===== config.mk =====
export PLATFORM = ihp-sg13g2
export DESIGN_NAME = apb_fabric_flat
export DESIGN_NICKNAME = d
export VERILOG_FILES = /design/src/rtl/apb_fabric_pkg.sv /design/src/rtl/apb_fabric_if.sv /design/src/rtl/apb_addr_decode.sv /design/src/rtl/apb_fabric.sv /design/src/flat_wrapper.sv
export SDC_FILE = /design/constraint.sdc
export NUM_CORES = 1
export LEC_CHECK = 0
export BUFFER_PORTS_ARGS = -buffer_cell sg13g2_buf_4
export CORE_ASPECT_RATIO = 0.9
export CORE_MARGIN = 18
export CORE_UTILIZATION = 47
export DETAILED_ROUTE_END_ITERATION = 8
export PLACE_DENSITY = 0.94
export SLEW_MARGIN = 25
export SYNTH_ARGS = -nofsm -noshare
export SYNTH_HDL_FRONTEND = slang
export SYNTH_SLANG_ARGS = --single-unit

===== constraint.sdc =====
create_clock -name clk -period 2.6 [get_ports clk]
set_input_delay 0.52 -clock clk [delete_from_list [all_inputs] [get_ports clk]]
set_output_delay 0.52 -clock clk [all_outputs]
set_load 0.01 [all_outputs]

===== src/rtl/apb_fabric_pkg.sv =====
// Shared types and helpers for the APB fabric and its address decoder.
// Slot helpers locate one slave's field inside the flattened per-slave vectors.
package apb_fabric_pkg;

  typedef enum logic {
    ST_IDLE   = 1'b0,
    ST_ACCESS = 1'b1
  } state_t;

  typedef enum logic [1:0] {
    ERR_NONE    = 2'b00,
    ERR_DECODE  = 2'b01,
    ERR_TIMEOUT = 2'b10,
    ERR_SLAVE   = 2'b11
  } err_code_t;

  localparam int MAX_SLAVES = 16;

  // Lowest bit of slot 'slot' in a vector of equal-width fields.
  function automatic int unsigned slot_lsb(input int unsigned slot, input int unsigned width);
    return slot * width;
  endfunction

  // Index width that stays at least one bit wide for a single slave.
  function automatic int unsigned idx_width(input int unsigned n);
    return (n > 1) ? $clog2(n) : 1;
  endfunction

endpackage


===== src/rtl/apb_fabric_if.sv =====
// APB bus bundle between the CPU-facing port and the routed slave ports.
// The fabric uses the slave modport; the environment driving CPU and slaves uses master.
interface apb_fabric_if #(
  parameter int ADDR_WIDTH = 32,
  parameter int DATA_WIDTH = 32,
  parameter int NUM_SLAVES = 5
);

  logic [ADDR_WIDTH-1:0]            m_paddr;
  logic                             m_psel;
  logic                             m_penable;
  logic [DATA_WIDTH-1:0]            m_prdata;
  logic                             m_pready;
  logic                             m_perr;

  logic [NUM_SLAVES-1:0]            s_psel;
  logic [NUM_SLAVES-1:0]            s_penable;
  logic [NUM_SLAVES*DATA_WIDTH-1:0] s_prdata;
  logic [NUM_SLAVES-1:0]            s_pready;
  logic [NUM_SLAVES-1:0]            s_perr;

  modport master (
    output m_paddr, m_psel, m_penable, s_prdata, s_pready, s_perr,
    input  m_prdata, m_pready, m_perr, s_psel, s_penable
  );

  modport slave (
    input  m_paddr, m_psel, m_penable, s_prdata, s_pready, s_perr,
    output m_prdata, m_pready, m_perr, s_psel, s_penable
  );

endinterface


===== src/rtl/apb_addr_decode.sv =====
// Combinational base/mask address decoder with lowest-index priority.
// Kept standalone so other bridges can share the same address map logic.
module apb_addr_decode
  import apb_fabric_pkg::*;
#(
  parameter int ADDR_WIDTH = 32,
  parameter int NUM_SLAVES = 5,
  parameter int IDX_WIDTH  = idx_width(NUM_SLAVES),
  parameter logic [NUM_SLAVES*ADDR_WIDTH-1:0] SLAVE_BASE = '0,
  parameter logic [NUM_SLAVES*ADDR_WIDTH-1:0] SLAVE_MASK = '0
) (
  input  logic [ADDR_WIDTH-1:0] paddr,
  output logic [NUM_SLAVES-1:0] hit,
  output logic [IDX_WIDTH-1:0]  idx,
  output logic                  miss
);

  logic [NUM_SLAVES-1:0] match;

  for (genvar i = 0; i < NUM_SLAVES; i++) begin : g_slot
    assign match[i] = (paddr & SLAVE_MASK[slot_lsb(i, ADDR_WIDTH) +: ADDR_WIDTH])
                      == SLAVE_BASE[slot_lsb(i, ADDR_WIDTH) +: ADDR_WIDTH];
  end

  // Scan from the top so the lowest matching slot is the one left standing.
  always_comb begin
    hit = '0;
    idx = '0;
    for (int i = NUM_SLAVES - 1; i >= 0; i--) begin
      if (match[i]) begin
        hit    = '0;
        hit[i] = 1'b1;
        idx    = IDX_WIDTH'(i);
      end
    end
    miss = ~|match;
  end

endmodule


===== src/rtl/apb_fabric.sv =====
// APB interconnect: one CPU port fanned out to NUM_SLAVES slaves with decode
// and timeout errors, plus sticky error capture that doubles as an interrupt.
module apb_fabric
  import apb_fabric_pkg::*;
#(
  parameter int ADDR_WIDTH = 32,
  parameter int DATA_WIDTH = 32,
  parameter int NUM_SLAVES = 5,
  parameter logic [NUM_SLAVES*ADDR_WIDTH-1:0] SLAVE_BASE = '0,
  parameter logic [NUM_SLAVES*ADDR_WIDTH-1:0] SLAVE_MASK = '0,
  parameter int TIMEOUT    = 255,
  parameter int TO_WIDTH   = 8
) (
  input  logic                  clk,
  input  logic                  rts,
  apb_fabric_if.slave           bus,
  input  logic                  err_clr,
  output logic                  err_valid,
  output logic [1:0]            err_code,
  output logic [ADDR_WIDTH-1:0] err_addr,
  output logic                  err_ovf
);

  localparam int IDX_WIDTH = idx_width(NUM_SLAVES);
  localparam logic [TO_WIDTH-1:0] TO_LAST = (TIMEOUT > 0) ? TO_WIDTH'(TIMEOUT - 1) : '0;

  state_t                state_q, state_d;
  logic [IDX_WIDTH-1:0]  idx_q;
  logic                  miss_q;
  logic [TO_WIDTH-1:0]   cnt_q;
  logic [ADDR_WIDTH-1:0] addr_q;

  logic [NUM_SLAVES-1:0] dec_hit;
  logic [IDX_WIDTH-1:0]  dec_idx;
  logic                  dec_miss;
  logic                  setup;

  logic                  slot_ready;
  logic                  slot_err;
  logic [DATA_WIDTH-1:0] slot_data;
  logic                  timeout_now;

  logic [NUM_SLAVES-1:0] sel_c;
  logic [NUM_SLAVES-1:0] en_c;
  logic [DATA_WIDTH-1:0] rdata_c;
  logic                  rdy_c;
  logic                  perr_c;
  logic                  err_event;
  err_code_t             err_kind;
  logic                  xfer_end;
  logic                  cnt_inc;

  apb_addr_decode #(
    .ADDR_WIDTH (ADDR_WIDTH),
    .NUM_SLAVES (NUM_SLAVES),
    .IDX_WIDTH  (IDX_WIDTH),
    .SLAVE_BASE (SLAVE_BASE),
    .SLAVE_MASK (SLAVE_MASK)
  ) u_decode (
    .paddr (bus.m_paddr),
    .hit   (dec_hit),
    .idx   (dec_idx),
    .miss  (dec_miss)
  );

  assign setup       = bus.m_psel && !bus.m_penable;
  assign slot_ready  = bus.s_pready[idx_q];
  assign slot_err    = bus.s_perr[idx_q];
  assign slot_data   = bus.s_prdata[slot_lsb(32'(idx_q), DATA_WIDTH) +: DATA_WIDTH];
  // A ready arriving on the last allowed cycle beats the abort.
  assign timeout_now = (TIMEOUT > 0) && !slot_ready && (cnt_q == TO_LAST);

  always_ff @(posedge clk) begin
    if (rts) begin
      state_q <= ST_IDLE;
    end else begin
      state_q <= state_d;
    end
  end

  always_comb begin
    state_d = state_q;
    case (state_q)
      ST_IDLE:   if (setup) state_d = ST_ACCESS;
      ST_ACCESS: if (xfer_end) state_d = ST_IDLE;
      default:   state_d = ST_IDLE;
    endcase
  end

  // Reset is folded in here so an in-flight select drops in the same cycle.
  always_comb begin
    sel_c     = '0;
    en_c      = '0;
    rdata_c   = '0;
    rdy_c     = 1'b0;
    perr_c    = 1'b0;
    err_event = 1'b0;
    err_kind  = ERR_NONE;
    xfer_end  = 1'b0;
    cnt_inc   = 1'b0;
    if (!rts) begin
      case (state_q)
        ST_IDLE: begin
          if (setup) sel_c = dec_hit;
        end
        ST_ACCESS: begin
          if (!bus.m_psel) begin
            xfer_end = 1'b1;
          end else if (miss_q) begin
            rdy_c     = 1'b1;
            perr_c    = 1'b1;
            err_event = 1'b1;
            err_kind  = ERR_DECODE;
            xfer_end  = 1'b1;
          end else if (timeout_now) begin
            rdy_c     = 1'b1;
            perr_c    = 1'b1;
            err_event = 1'b1;
            err_kind  = ERR_TIMEOUT;
            xfer_end  = 1'b1;
          end else begin
            sel_c[idx_q] = 1'b1;
            en_c[idx_q]  = bus.m_penable;
            rdata_c      = slot_data;
            rdy_c        = slot_ready;
            perr_c       = slot_err;
            if (slot_ready) begin
              xfer_end = 1'b1;
              if (slot_err) begin
                err_event = 1'b1;
                err_kind  = ERR_SLAVE;
              end
            end else begin
              cnt_inc = 1'b1;
            end
          end
        end
        default: ;
      endcase
    end
  end

  assign bus.s_psel    = sel_c;
  assign bus.s_penable = en_c;
  assign bus.m_prdata  = rdata_c;
  assign bus.m_pready  = rdy_c;
  assign bus.m_perr    = perr_c;

  // Transfer context is latched at SETUP; the wait counter saturates.
  always_ff @(posedge clk) begin
    if (rts) begin
      idx_q  <= '0;
      miss_q <= 1'b0;
      addr_q <= '0;
      cnt_q  <= '0;
    end else begin
      if (state_q == ST_IDLE && setup) begin
        idx_q  <= dec_idx;
        miss_q <= dec_miss;
        addr_q <= bus.m_paddr;
      end
      if (cnt_inc) begin
        if (cnt_q != '1) cnt_q <= cnt_q + TO_WIDTH'(1);
      end else begin
        cnt_q <= '0;
      end
    end
  end

  // A clear coinciding with a new error still captures that error cleanly.
  always_ff @(posedge clk) begin
    if (rts) begin
      err_valid <= 1'b0;
      err_code  <= ERR_NONE;
      err_addr  <= '0;
      err_ovf   <= 1'b0;
    end else if (err_event && (err_clr || !err_valid)) begin
      err_valid <= 1'b1;
      err_code  <= err_kind;
      err_addr  <= addr_q;
      err_ovf   <= 1'b0;
    end else if (err_clr) begin
      err_valid <= 1'b0;
      err_code  <= ERR_NONE;
      err_addr  <= '0;
      err_ovf   <= 1'b0;
    end else if (err_event) begin
      err_ovf <= 1'b1;
    end
  end

endmodule


===== src/flat_wrapper.sv =====
// flat-port wrapper written by rule: the top's interface ports become plain ports
module apb_fabric_flat import apb_fabric_pkg::*;
#(
  parameter int ADDR_WIDTH = 32,
  parameter int DATA_WIDTH = 32,
  parameter int NUM_SLAVES = 5,
  parameter logic [NUM_SLAVES*ADDR_WIDTH-1:0] SLAVE_BASE = '0,
  parameter logic [NUM_SLAVES*ADDR_WIDTH-1:0] SLAVE_MASK = '0,
  parameter int TIMEOUT    = 255,
  parameter int TO_WIDTH   = 8
)
  (clk, rts, err_clr, err_valid, err_code, err_addr, err_ovf, bus_m_paddr, bus_m_psel, bus_m_penable, bus_s_prdata, bus_s_pready, bus_s_perr, bus_m_prdata, bus_m_pready, bus_m_perr, bus_s_psel, bus_s_penable);
  apb_fabric_if #(.ADDR_WIDTH(ADDR_WIDTH), .DATA_WIDTH(DATA_WIDTH), .NUM_SLAVES(NUM_SLAVES)) bus_i ();
  input  logic clk;
  input  logic rts;
  input  logic err_clr;
  output logic err_valid;
  output logic [1:0] err_code;
  output logic [ADDR_WIDTH-1:0] err_addr;
  output logic err_ovf;
  input wire logic [$bits(bus_i.m_paddr)-1:0] bus_m_paddr;
  input wire logic [$bits(bus_i.m_psel)-1:0] bus_m_psel;
  input wire logic [$bits(bus_i.m_penable)-1:0] bus_m_penable;
  input wire logic [$bits(bus_i.s_prdata)-1:0] bus_s_prdata;
  input wire logic [$bits(bus_i.s_pready)-1:0] bus_s_pready;
  input wire logic [$bits(bus_i.s_perr)-1:0] bus_s_perr;
  output wire logic [$bits(bus_i.m_prdata)-1:0] bus_m_prdata;
  output wire logic [$bits(bus_i.m_pready)-1:0] bus_m_pready;
  output wire logic [$bits(bus_i.m_perr)-1:0] bus_m_perr;
  output wire logic [$bits(bus_i.s_psel)-1:0] bus_s_psel;
  output wire logic [$bits(bus_i.s_penable)-1:0] bus_s_penable;
  assign bus_i.m_paddr = bus_m_paddr;
  assign bus_i.m_psel = bus_m_psel;
  assign bus_i.m_penable = bus_m_penable;
  assign bus_i.s_prdata = bus_s_prdata;
  assign bus_i.s_pready = bus_s_pready;
  assign bus_i.s_perr = bus_s_perr;
  assign bus_m_prdata = bus_i.m_prdata;
  assign bus_m_pready = bus_i.m_pready;
  assign bus_m_perr = bus_i.m_perr;
  assign bus_s_psel = bus_i.s_psel;
  assign bus_s_penable = bus_i.s_penable;
  apb_fabric #(.ADDR_WIDTH(ADDR_WIDTH), .DATA_WIDTH(DATA_WIDTH), .NUM_SLAVES(NUM_SLAVES), .SLAVE_BASE(SLAVE_BASE), .SLAVE_MASK(SLAVE_MASK), .TIMEOUT(TIMEOUT), .TO_WIDTH(TO_WIDTH)) u_core (.clk(clk), .rts(rts), .bus(bus_i), .err_clr(err_clr), .err_valid(err_valid), .err_code(err_code), .err_addr(err_addr), .err_ovf(err_ovf));
endmodule

==> results.md, run 1 <==
* Min-Delay Endpoint: u_core.addr_q[3]
* CTS tree: built
* Starting DRT DRC Count at 139
* Status: complete, but fails checks
* RSZ-0062 raised after global routing: false
* Tap cells at 0
* WHS Path Cells at 2
* Post-synthesis sequential area ratio at 0.563
* Pre-CTS setup slack at 0.614 ns
* Clock transition at path regs at 0.03 ns
* DIE AREA at 0.0239 mm²
* DRT Wirelength at 15000 µm
* Peak supply drop at 5.69 mV
* Detailed-route via count at 3000
* Reg2reg path depth at 6
* Mapped Area at 0.00661 mm²
* Ports at 287
* Worst-path maximum fanout at 8
* Vias in the first global route at 3202
* YS warnings at 1
* CP required at 2.08 ns
* Fin. max-slew vios at 0
* Leak at 335 nW
* Final hold violation count at 0
* Area delta synth->final at 44.4%
* Ant. Diodes at 0
* Critical path type: flop to output pin
* Final period utilization at 0.806
* DRT antenna net count at 0
* CP delay by family, top: simple AND/OR/NAND/NOR gates
* Crit path launch type: flop
* Gr usage total at 0.0880
* Port Buffers at 142
* Starting Density at 0.483
* Rows at 29
* Root Driver: buf_4
* Cell variety after synth at 28
* R2r startpoint: u_core.cnt_q[4]
* Worst min path class: flop to flop
* Core area at 0.0137 mm²
* Slowest cell on the critical path: dfrbpq_1
* Via density per instance at 4.93
* Main synth FF type: dfrbpq_1
* Final Setup Violations at 0
* Crit path arrival time at 1.58 ns
* Critical-path cell list: and4_2 -> and4_2 -> nor2_2 -> buf_1 -> buf_1 -> and2_1 -> buf_4
* Max transition margin at 0.897
* Clk_skew at 0.00446 ns
* Setup TNS at 0 ns
* Slew @ Worst Pin at 0.258 ns
* Buf/Inv on CP at 3
* Worst reg2reg endpoint: u_core.err_addr[15]
* Syn_area_per_cell at 18.2 µm²
* First-pass GRT wire length at 23200 µm
* GRT overflow at 0
* Flops & latches, synth at 76
* CTS max path bufs at 2
* Detailed Place HPWL at 12600 µm
* Worst-Skew Late Latency at 0.33 ns
* TritonCTS buffer count at 17
* Final WS setup at 0.504 ns
* H-Tree Depth at 4
* # DRC at 0
* Fin crit period at 2.10 ns
* Gate Count Post-Synth at 363
* Reg2reg setup slack at 0.97 ns
* Fmax achieved at 477 MHz
* Clk sinks at 76
* Max stage delay on crit path at 0.24 ns
* Die W at 161 µm
* Failing checks: max-fanout violations
* Max-fanout violation count at 1
* Nets at 813
* Die height at 149 µm
* PostCTS Resize Cnt at 0
* Power Density at 265 mW/mm²
* Largest net degree at the start of global routing at 17
* Initial antenna violation count at 0
* # hold bufs at CTS at 0
* Layout cell share with drive strength beyond 1 at 0.271
* MaxCap Viol Count at 0
* Crit. End Element: output pin
* Gp weighted congestion at 0.523
* Hold path start: u_core.addr_q[3]
* DRT Pass-1 Iters at 4
* Setup bufs post-CTS at 0
* Wire length per cell at 24.7 µm
==> per-layer routing <==
metal   wire (µm)  up-vias  GRT usage
Metal1          -     1643          -
Metal2       8760     1307      0.243
Metal3       6040       50      0.125
Metal4        244        0          0
Metal5          0        -          0
==> through the flow <==
step                      hold slack, ns  utilization  instances  total power, mW  instance area, µm²
after global routing               0.312        0.698        608             2.62                9550
after CTS                          0.299        0.698        608             2.54                9550
final                              0.296        0.698        608             2.53                9550
after global placement             0.285        0.668        587             1.77                9140
after detailed placement           0.290        0.668        587             1.77                9140
after floorplan                    0.274            -        445             1.69                7210
==> state kept, by name, indices dropped and copies added (netlist names) <==
name             cells
u_core.err_code      2
u_core.err_ovf       1
u_core.state_q       1
u_core.cnt_q         8
u_core.err_addr     32
u_core.addr_q       32
==> cell usage after synthesis (2+ instances only) <==
master,count,share of area
a21oi_1,39,0.053
and2_1,74,0.10
and3_1,2,0.0038
and4_1,2,0.0044
and4_2,2,0.0049
buf_1,25,0.027
buf_16,3,0.021
buf_2,2,0.0027
dfrbpq_1,76,0.56
inv_1,3,0.0025
mux2_1,31,0.085
mux2_2,3,0.0091
nand2_1,70,0.077
nand2b_1,3,0.0041
nand4_1,2,0.0033
nor2_1,8,0.0088
nor2b_1,3,0.0041
nor3_1,3,0.0041
o21ai_1,3,0.0041
==> worst register-to-register path: cells and delay by family, from the launching register on <==
kind                   cells  stage delay, ns
buffers and inverters      2            0.46
DFF                        1            0.24
AOI/OAI and AO/OA          1            0.17
and+or+nand+nor            2            0.46
muxes                      1            0.19
==> worst max path at each step <==
| stage | from | endpoint | slack (ns) | cells past startpoint |
|---|---|---|---|---|
| 3_3_place_gp | rts | bus_m_prdata[12] | 0.69 | 7 |
| 6_report | u_core.cnt_q[4] | bus_m_prdata[19] | 0.50 | 7 |
| 4_1_cts | u_core.cnt_q[4] | bus_m_prdata[19] | 0.49 | 7 |
| 2_1_floorplan | rts | bus_m_prdata[10] | 0.89 | 6 |
| 5_1_grt | u_core.cnt_q[4] | bus_m_prdata[19] | 0.37 | 7 |
| 3_5_place_dp | rts | bus_m_prdata[19] | 0.61 | 7 |
==> placed cells by master (no fill, tap or decap), drive strengths merged <==
cell type  netlist  final
and3             2      2
a21oi           39     39
nand2b           3      3
tiehi            1     76
inv              3      7
nand2           70     70
o21ai            3      3
xnor2            1      1
mux2            34     34
dfrbpq          76     76
nor3             3      3
nand3b           1      1
a21o             1      1
nand3            1      1
and4             4      4
nor2             9      9
buf             31    190
or2              1      1
nor2b            3      3
nand4            2      2
and2            74     74
tielo            1      8
==> power breakdown <==
group	total (mW)	switching, mW	internal (mW)
clock network	0.773	0.305	0.468
registers	1.62	0.00758	1.61
logic	0.141	0.0668	0.0742
total	2.53	0.379	2.15
==> logic make-up (layout without fill, tap and decap cells) <==
logic type                after synthesis  count (layout)  share of synthesized area
xor gates and xnor gates                1               1                    0.00219
and+or+nand+nor                       173             173                      0.222
buffers and inverters                  34             197                     0.0568
DFF                                    76              76                      0.563
AOI/OAI and AO/OA                      43              43                     0.0595
muxes                                  34              34                     0.0941
other                                   2              84                    0.00219
==> area by class of cell <==
class,instances,area [µm²]
multi-input cells,251,2500
clock inverters,4,21.8
inverters,3,16.3
fillers,630,4130
flip-flops and latches,76,3720
clock buffers,17,392
tie cells,84,610
repair buffers,173,2290
(Power assumes the default switching activity.)
==> inputs of run 2 (changes only) <==
--- a/config.mk
+++ b/config.mk
@@ -8,9 +8,9 @@
 export BUFFER_PORTS_ARGS = -buffer_cell sg13g2_buf_4
 export CORE_ASPECT_RATIO = 0.9
 export CORE_MARGIN = 18
-export CORE_UTILIZATION = 47
+export CORE_UTILIZATION = 43
 export DETAILED_ROUTE_END_ITERATION = 8
-export PLACE_DENSITY = 0.94
+export PLACE_DENSITY = 0.87
 export SLEW_MARGIN = 25
 export SYNTH_ARGS = -nofsm -noshare
 export SYNTH_HDL_FRONTEND = slang
==> constraint.sdc (replaced) <==
create_clock -name clk -period 2 [get_ports clk]
set_input_delay 0.4 -clock clk [delete_from_list [all_inputs] [get_ports clk]]
set_output_delay 0.4 -clock clk [all_outputs]
set_load 0.01 [all_outputs]
==> results.md, run 2 (synthesized netlist as in run 1, its figures left out) <==
* Crit path arrival time at 1.45 ns (was 1.58 ns)
* PostCTS Resize Cnt at 0 (unchanged)
* Failing checks: max-fanout violations (unchanged)
* Critical path type: flop to output pin (unchanged)
* Worst-Skew Late Latency at 0.33 ns (about the same)
* Starting Density at 0.448 (was 0.483)
* Worst min path class: input port to flop (was flop to flop)
* # hold bufs at CTS at 0 (unchanged)
* Max-fanout violation count at 1 (unchanged)
* GR peak layer: Metal2 (unchanged)
* Metal4 routed WL at 104 µm (was 244 µm)
* Clk sinks at 76 (unchanged)
* Fmax achieved at 540 MHz
* CP required at 1.60 ns (was 2.08 ns)
* GRT overflow at 0 (unchanged)
* Detailed Place HPWL at 12800 µm (was 12600 µm)
* First-pass GRT wire length at 23000 µm (was 23200 µm)
* Placed cell area at 0.00915 mm² (was 0.00914 mm²)
* Crit path launch type: flop (unchanged)
* Status: complete, but fails checks (unchanged)
* Finished Core Util at 0.648 (was 0.698)
* DIE AREA at 0.0256 mm² (was 0.0239 mm²)
* Final period utilization at 0.926
* Max transition margin at 0.891 (was 0.897)
* Nets at 814 (was 813)
* Via density per instance at 4.92 (was 4.93)
* Metal2 Use GR at 0.225 (was 0.243)
* Psw at 491 µW (was 379 µW)
* Pre-CTS setup slack at 0.317 ns (was 0.614 ns)
* Worst-path maximum fanout at 7 (was 8)
* Peak supply drop at 5.36 mV (was 5.69 mV)
* Biggest regs: u_core.addr_q: 32 flops, u_core.err_addr: 32 flops, u_core.cnt_q: 8 flops (unchanged)
* Layout cell share with drive strength beyond 1 at 0.273 (was 0.271)
* Fin. max-slew vios at 0 (unchanged)
* Commonest non-fill, non-tap cell in the layout: buf_4 (unchanged)
* RSZ-0062 raised after global routing: false (unchanged)
* Setup TNS at 0 ns (unchanged)
* Fin crit period at 1.85 ns
* Clock transition at path regs at 0.03 ns (about the same)
* Ant. Diodes at 0 (unchanged)
* Comb power frac at 0.056 (about the same)
* Die height at 154 µm (was 149 µm)
* Final WS setup at 0.147 ns (was 0.504 ns)
* DRT Pass-1 Iters at 5 (was 4)
* Largest net degree at the start of global routing at 17 (unchanged)
* Port Buffers at 142 (unchanged)
* Register share of total power at 0.639 (about the same)
* Clock share of power at 0.305 (about the same)
* Slew @ Worst Pin at 0.274 ns (was 0.258 ns)
* Initial antenna violation count at 0 (unchanged)
* Starting DRT DRC Count at 176 (was 139)
* Crit. End Element: output pin (unchanged)
* Die W at 167 µm (was 161 µm)
* Wire length per cell at 24.9 µm (was 24.7 µm)
* Cell-internal power at 2.80 mW (was 2.15 mW)
* Rows at 30 (was 29)
* DRT Wirelength at 15200 µm (was 15000 µm)
* Leak at 397 nW (was 335 nW)
* Most frequent cells in the layout: 144 x buf_4, 76 x dfrbpq_1, 76 x tiehi, 74 x and2_1, 70 x nand2_1 (was 143 x buf_4, 76 x dfrbpq_1, 76 x tiehi, 74 x and2_1, 70 x nand2_1)
* Switching share of power at 0.149 (was 0.150)
* TritonCTS buffer count at 17 (unchanged)
* MaxCap Viol Count at 0 (unchanged)
* Area delta synth->final at 44.6% (was 44.4%)
* Gr usage total at 0.0816 (was 0.0880)
* Vias in the first global route at 3205 (was 3202)
* Clk_skew at 0.00570 ns (was 0.00446 ns)
* Metal2 Wirelength at 9100 µm (was 8760 µm)
* Power Density at 344 mW/mm² (was 265 mW/mm²)
* Finished Cell Area at 0.00956 mm² (was 0.00955 mm²)
* Metal3 WL at 5970 µm (was 6040 µm)
* H-Tree Depth at 4 (unchanged)
* Detailed-route via count at 2997 (was 3000)
* GR Util Metal3 at 0.116 (was 0.125)
* Metal4 GRT Util at 0 (unchanged)
* Final Setup Violations at 0 (unchanged)
* Gp weighted congestion at 0.547 (was 0.523)
* Ports at 287 (unchanged)
* Root Driver: buf_4 (unchanged)
* Setup bufs post-CTS at 0 (unchanged)
* Core area at 0.0148 mm² (was 0.0137 mm²)
* CTS max path bufs at 2 (unchanged)
* CTS tree: built (unchanged)
* Tap cells at 0 (unchanged)
* DRT antenna net count at 0 (unchanged)
* # DRC at 0 (unchanged)
* Final hold violation count at 0 (unchanged)
[run 2: cell types whose count changed in the layout (fill, tap and decap cells not counted), sizes merged]
cell	before	now
buf	190	191
[run 2: path summary, 6_finish.rpt]
check	from	end	slack (ns)	cells past startpoint
hold / removal	bus_m_paddr[14]	u_core.addr_q[14]	0.24	3
hold reg to reg	u_core.addr_q[1]	u_core.addr_q[1]	0.30	2
setup / recovery	u_core.cnt_q[4]	bus_s_psel[0]	0.15	6
setup reg to reg	u_core.cnt_q[4]	u_core.err_addr[22]	0.50	6
[run 2: worst max-delay path, stage by stage, from the launching register on]
cell and delay [ns]:
dfrbpq_1 0.24, and4_2 0.24, and4_2 0.23, nor2_2 0.08, buf_1 0.12, or2_1 0.14, buf_4 0.08
[run 2: layer usage]
metal   share of wire  up-vias
Metal5              0        -
Metal4         0.0069        0
Metal3           0.39       20
Metal2           0.60     1332
Metal1              -     1645
[run 2: power by group through the flow]
stage	Combinational [mW]	Clock, mW	Sequential (mW)
finish	0.183	1.00	2.10
CTS	0.181	1.03	2.10
floorplan	0.0746	0	2.12
detailed placement	0.179	0	2.12
global route	0.203	1.09	2.10
global placement	0.174	0	2.12
[run 2: cell type report]
cell class | count | area, µm²
repair buffers | 174 | 2300
fillers | 727 | 5190
inverters | 3 | 16.3
flip-flops and latches | 76 | 3720
clock inverters | 4 | 21.8
clock buffers | 17 | 392
tie cells | 84 | 610
multi-input cells | 251 | 2500
[run 2: stage by stage]
step / cells / total power, mW / hold slack (ns)
2_1_floorplan: 445 / 2.20 / 0.274
3_3_place_gp: 588 / 2.30 / 0.286
3_5_place_dp: 588 / 2.30 / 0.291
4_1_cts: 609 / 3.31 / 0.225
5_1_grt: 609 / 3.40 / 0.205
6_report: 609 / 3.29 / 0.239
==> inputs of run 3 (changes only) <==
--- a/config.mk
+++ b/config.mk
@@ -10,7 +10,9 @@
 export CORE_MARGIN = 18
 export CORE_UTILIZATION = 43
 export DETAILED_ROUTE_END_ITERATION = 8
+export MAX_ROUTING_LAYER = Metal4
 export PLACE_DENSITY = 0.87
+export SETUP_SLACK_MARGIN = 0.15
 export SLEW_MARGIN = 25
 export SYNTH_ARGS = -nofsm -noshare
 export SYNTH_HDL_FRONTEND = slang
==> results.md, run 3 (synthesized netlist as in run 1, its figures left out) <==
* Failing checks: max-fanout violations (unchanged)
* Max-fanout violation count at 1 (unchanged)
* Pre-CTS setup slack at 0.317 ns (unchanged)
* DRT Wirelength at 15200 µm (about the same)
* Biggest regs: u_core.addr_q: 32 flops, u_core.err_addr: 32 flops, u_core.cnt_q: 8 flops (unchanged)
* Design Power at 3.29 mW (about the same)
* Nets at 816 (was 814)
* Area delta synth->final at 45.0% (was 44.6%)
* Final WS setup at 0.234 ns (was 0.147 ns)
* Leak at 396 nW (was 397 nW)
* H-Tree Depth at 4 (unchanged)
* Critical path type: flop to output pin (unchanged)
* First-pass GRT wire length at 23000 µm (about the same)
* Fmax achieved at 566 MHz (was 540 MHz)
* Final Setup Violations at 0 (unchanged)
* Commonest non-fill, non-tap cell in the layout: buf_4 (unchanged)
* Worst-Skew Late Latency at 0.33 ns (about the same)
* Fin. max-slew vios at 0 (unchanged)
* CTS tree: built (unchanged)
* CP required at 1.60 ns (about the same)
* Ports at 287 (unchanged)
* Rows at 30 (unchanged)
* Peak supply drop at 5.36 mV (about the same)
* Fin crit period at 1.77 ns (was 1.85 ns)
* Clk sinks at 76 (unchanged)
* GRT overflow at 0 (unchanged)
* Ant. Diodes at 0 (unchanged)
* CTS max path bufs at 2 (unchanged)
* Slew @ Worst Pin at 0.257 ns (was 0.274 ns)
* Core area at 0.0148 mm² (unchanged)
* DRT antenna net count at 0 (unchanged)
* TritonCTS buffer count at 17 (unchanged)
* Die W at 167 µm (unchanged)
* DRT Pass-1 Iters at 4 (was 5)
* Starting DRT DRC Count at 167 (was 176)
* Max transition margin at 0.898 (was 0.891)
* RSZ-0062 raised after global routing: true (was false)
* Via density per instance at 4.93 (was 4.92)
* Gr usage total at 0.113 (was 0.0816)
* Wire length per cell at 24.9 µm (about the same)
* Final hold violation count at 0 (unchanged)
* Die height at 154 µm (unchanged)
* Tap cells at 0 (unchanged)
* Detailed Place HPWL at 12800 µm (unchanged)
* Critical-path cell list: and4_2 -> and4_2 -> nor2_2 -> buf_2 -> or2_1 -> buf_4 (was and4_2 -> and4_2 -> nor2_2 -> buf_1 -> or2_1 -> buf_4)
* Power Density at 343 mW/mm² (was 344 mW/mm²)
* Clk_skew at 0.00530 ns (was 0.00570 ns)
* Crit. End Element: output pin (unchanged)
* Cell mode on critical path: and4_2 (unchanged)
* Status: complete, but fails checks (unchanged)
* Crit path launch type: flop (unchanged)
* Largest net degree at the start of global routing at 17 (unchanged)
* Root Driver: buf_4 (unchanged)
* Gp weighted congestion at 0.683 (was 0.547)
* Detailed-route via count at 3013 (was 2997)
* # hold bufs at CTS at 0 (unchanged)
* Crit path arrival time at 1.37 ns (was 1.45 ns)
* Most frequent cells in the layout: 144 x buf_4, 76 x tiehi, 74 x and2_1, 74 x dfrbpq_1, 70 x nand2_1 (was 144 x buf_4, 76 x dfrbpq_1, 76 x tiehi, 74 x and2_1, 70 x nand2_1)
* Final period utilization at 0.883 (was 0.926)
* Starting Density at 0.448 (unchanged)
* Clock transition at path regs at 0.03 ns (about the same)
* Port Buffers at 142 (unchanged)
* DIE AREA at 0.0256 mm² (unchanged)
* Worst-path maximum fanout at 6 (was 7)
* Layout cell share with drive strength beyond 1 at 0.280 (was 0.273)
* Finished Core Util at 0.650 (was 0.648)
* Post-Layout Cell Count at 611 (was 609)
* FILL cells at 728 (was 727)
* Max stage delay on crit path at 0.24 ns (about the same)
* Vias in the first global route at 3237 (was 3205)
* Setup TNS at 0 ns (unchanged)
* Slowest cell on the critical path: and4_2 (was dfrbpq_1)
* Initial antenna violation count at 0 (unchanged)
* Placed insts at 588 (unchanged)
* Worst min path class: input port to flop (unchanged)
* # DRC at 0 (unchanged)
* MaxCap Viol Count at 0 (unchanged)
==> run 3: cell count changes in the layout (fill, tap and decap cells not counted), sizes merged <==
cell / previous run / this run
buf: 191 / 193
==> run 3: worst max-delay path: cells and delay by family, from the launching register on <==
family                 cells  cell delay, ns
buffers and inverters      2            0.19
and+or+nand+nor            4            0.63
DFF                        1            0.22
==> run 3: per-layer routing <==
metal / wire length, µm / global-route usage
Metal2: 9120 / 0.224
Metal3: 5960 / 0.116
Metal4: 112 / 0
Metal5: 0 / -
==> run 3: final timing paths <==
check | slack (ns) | endpoint | startpoint | cells past startpoint
worst max-delay path | 0.23 | bus_s_psel[0] | u_core.cnt_q[6] | 6
worst max register to register | 0.49 | u_core.err_addr[22] | u_core.cnt_q[6] | 7
worst min-delay path | 0.24 | u_core.addr_q[20] | bus_m_paddr[20] | 3
worst min register to register | 0.30 | u_core.addr_q[1] | u_core.addr_q[1] | 2
==> run 3: what timing repair did <==
action                     in CTS  in global routing
gates resized for setup         1                  4
setup buffers                   0                  2
pin swaps                       0                  1
setup endpoints to repair       1                 33
==> run 3: through the flow <==
step / instance area, µm² / hold WS [ns]
finish: 9590 / 0.239
global route: 9590 / 0.205
CTS: 9570 / 0.225
detailed placement: 9150 / 0.291
global placement: 9150 / 0.286
floorplan: 7210 / 0.274
==> run 3: area by class of cell <==
type / count / area [µm²] / area share
Sequential cell: 76 / 3730 / 0.389
Multi-Input combinational cell: 251 / 2500 / 0.261
Timing Repair Buffer: 176 / 2320 / 0.242
Tie cell: 84 / 610 / 0.0636
Clock buffer: 17 / 392 / 0.0409
Clock inverter: 4 / 21.8 / 0.00227
Inverter: 3 / 16.3 / 0.00170
==> run 3: power by group <==
group | internal [mW] | total [mW] | switching, mW
sequential | 2.09 | 2.10 | 0.00987
combinational | 0.0975 | 0.183 | 0.0856
clock | 0.608 | 1.00 | 0.395
total | 2.80 | 3.29 | 0.491
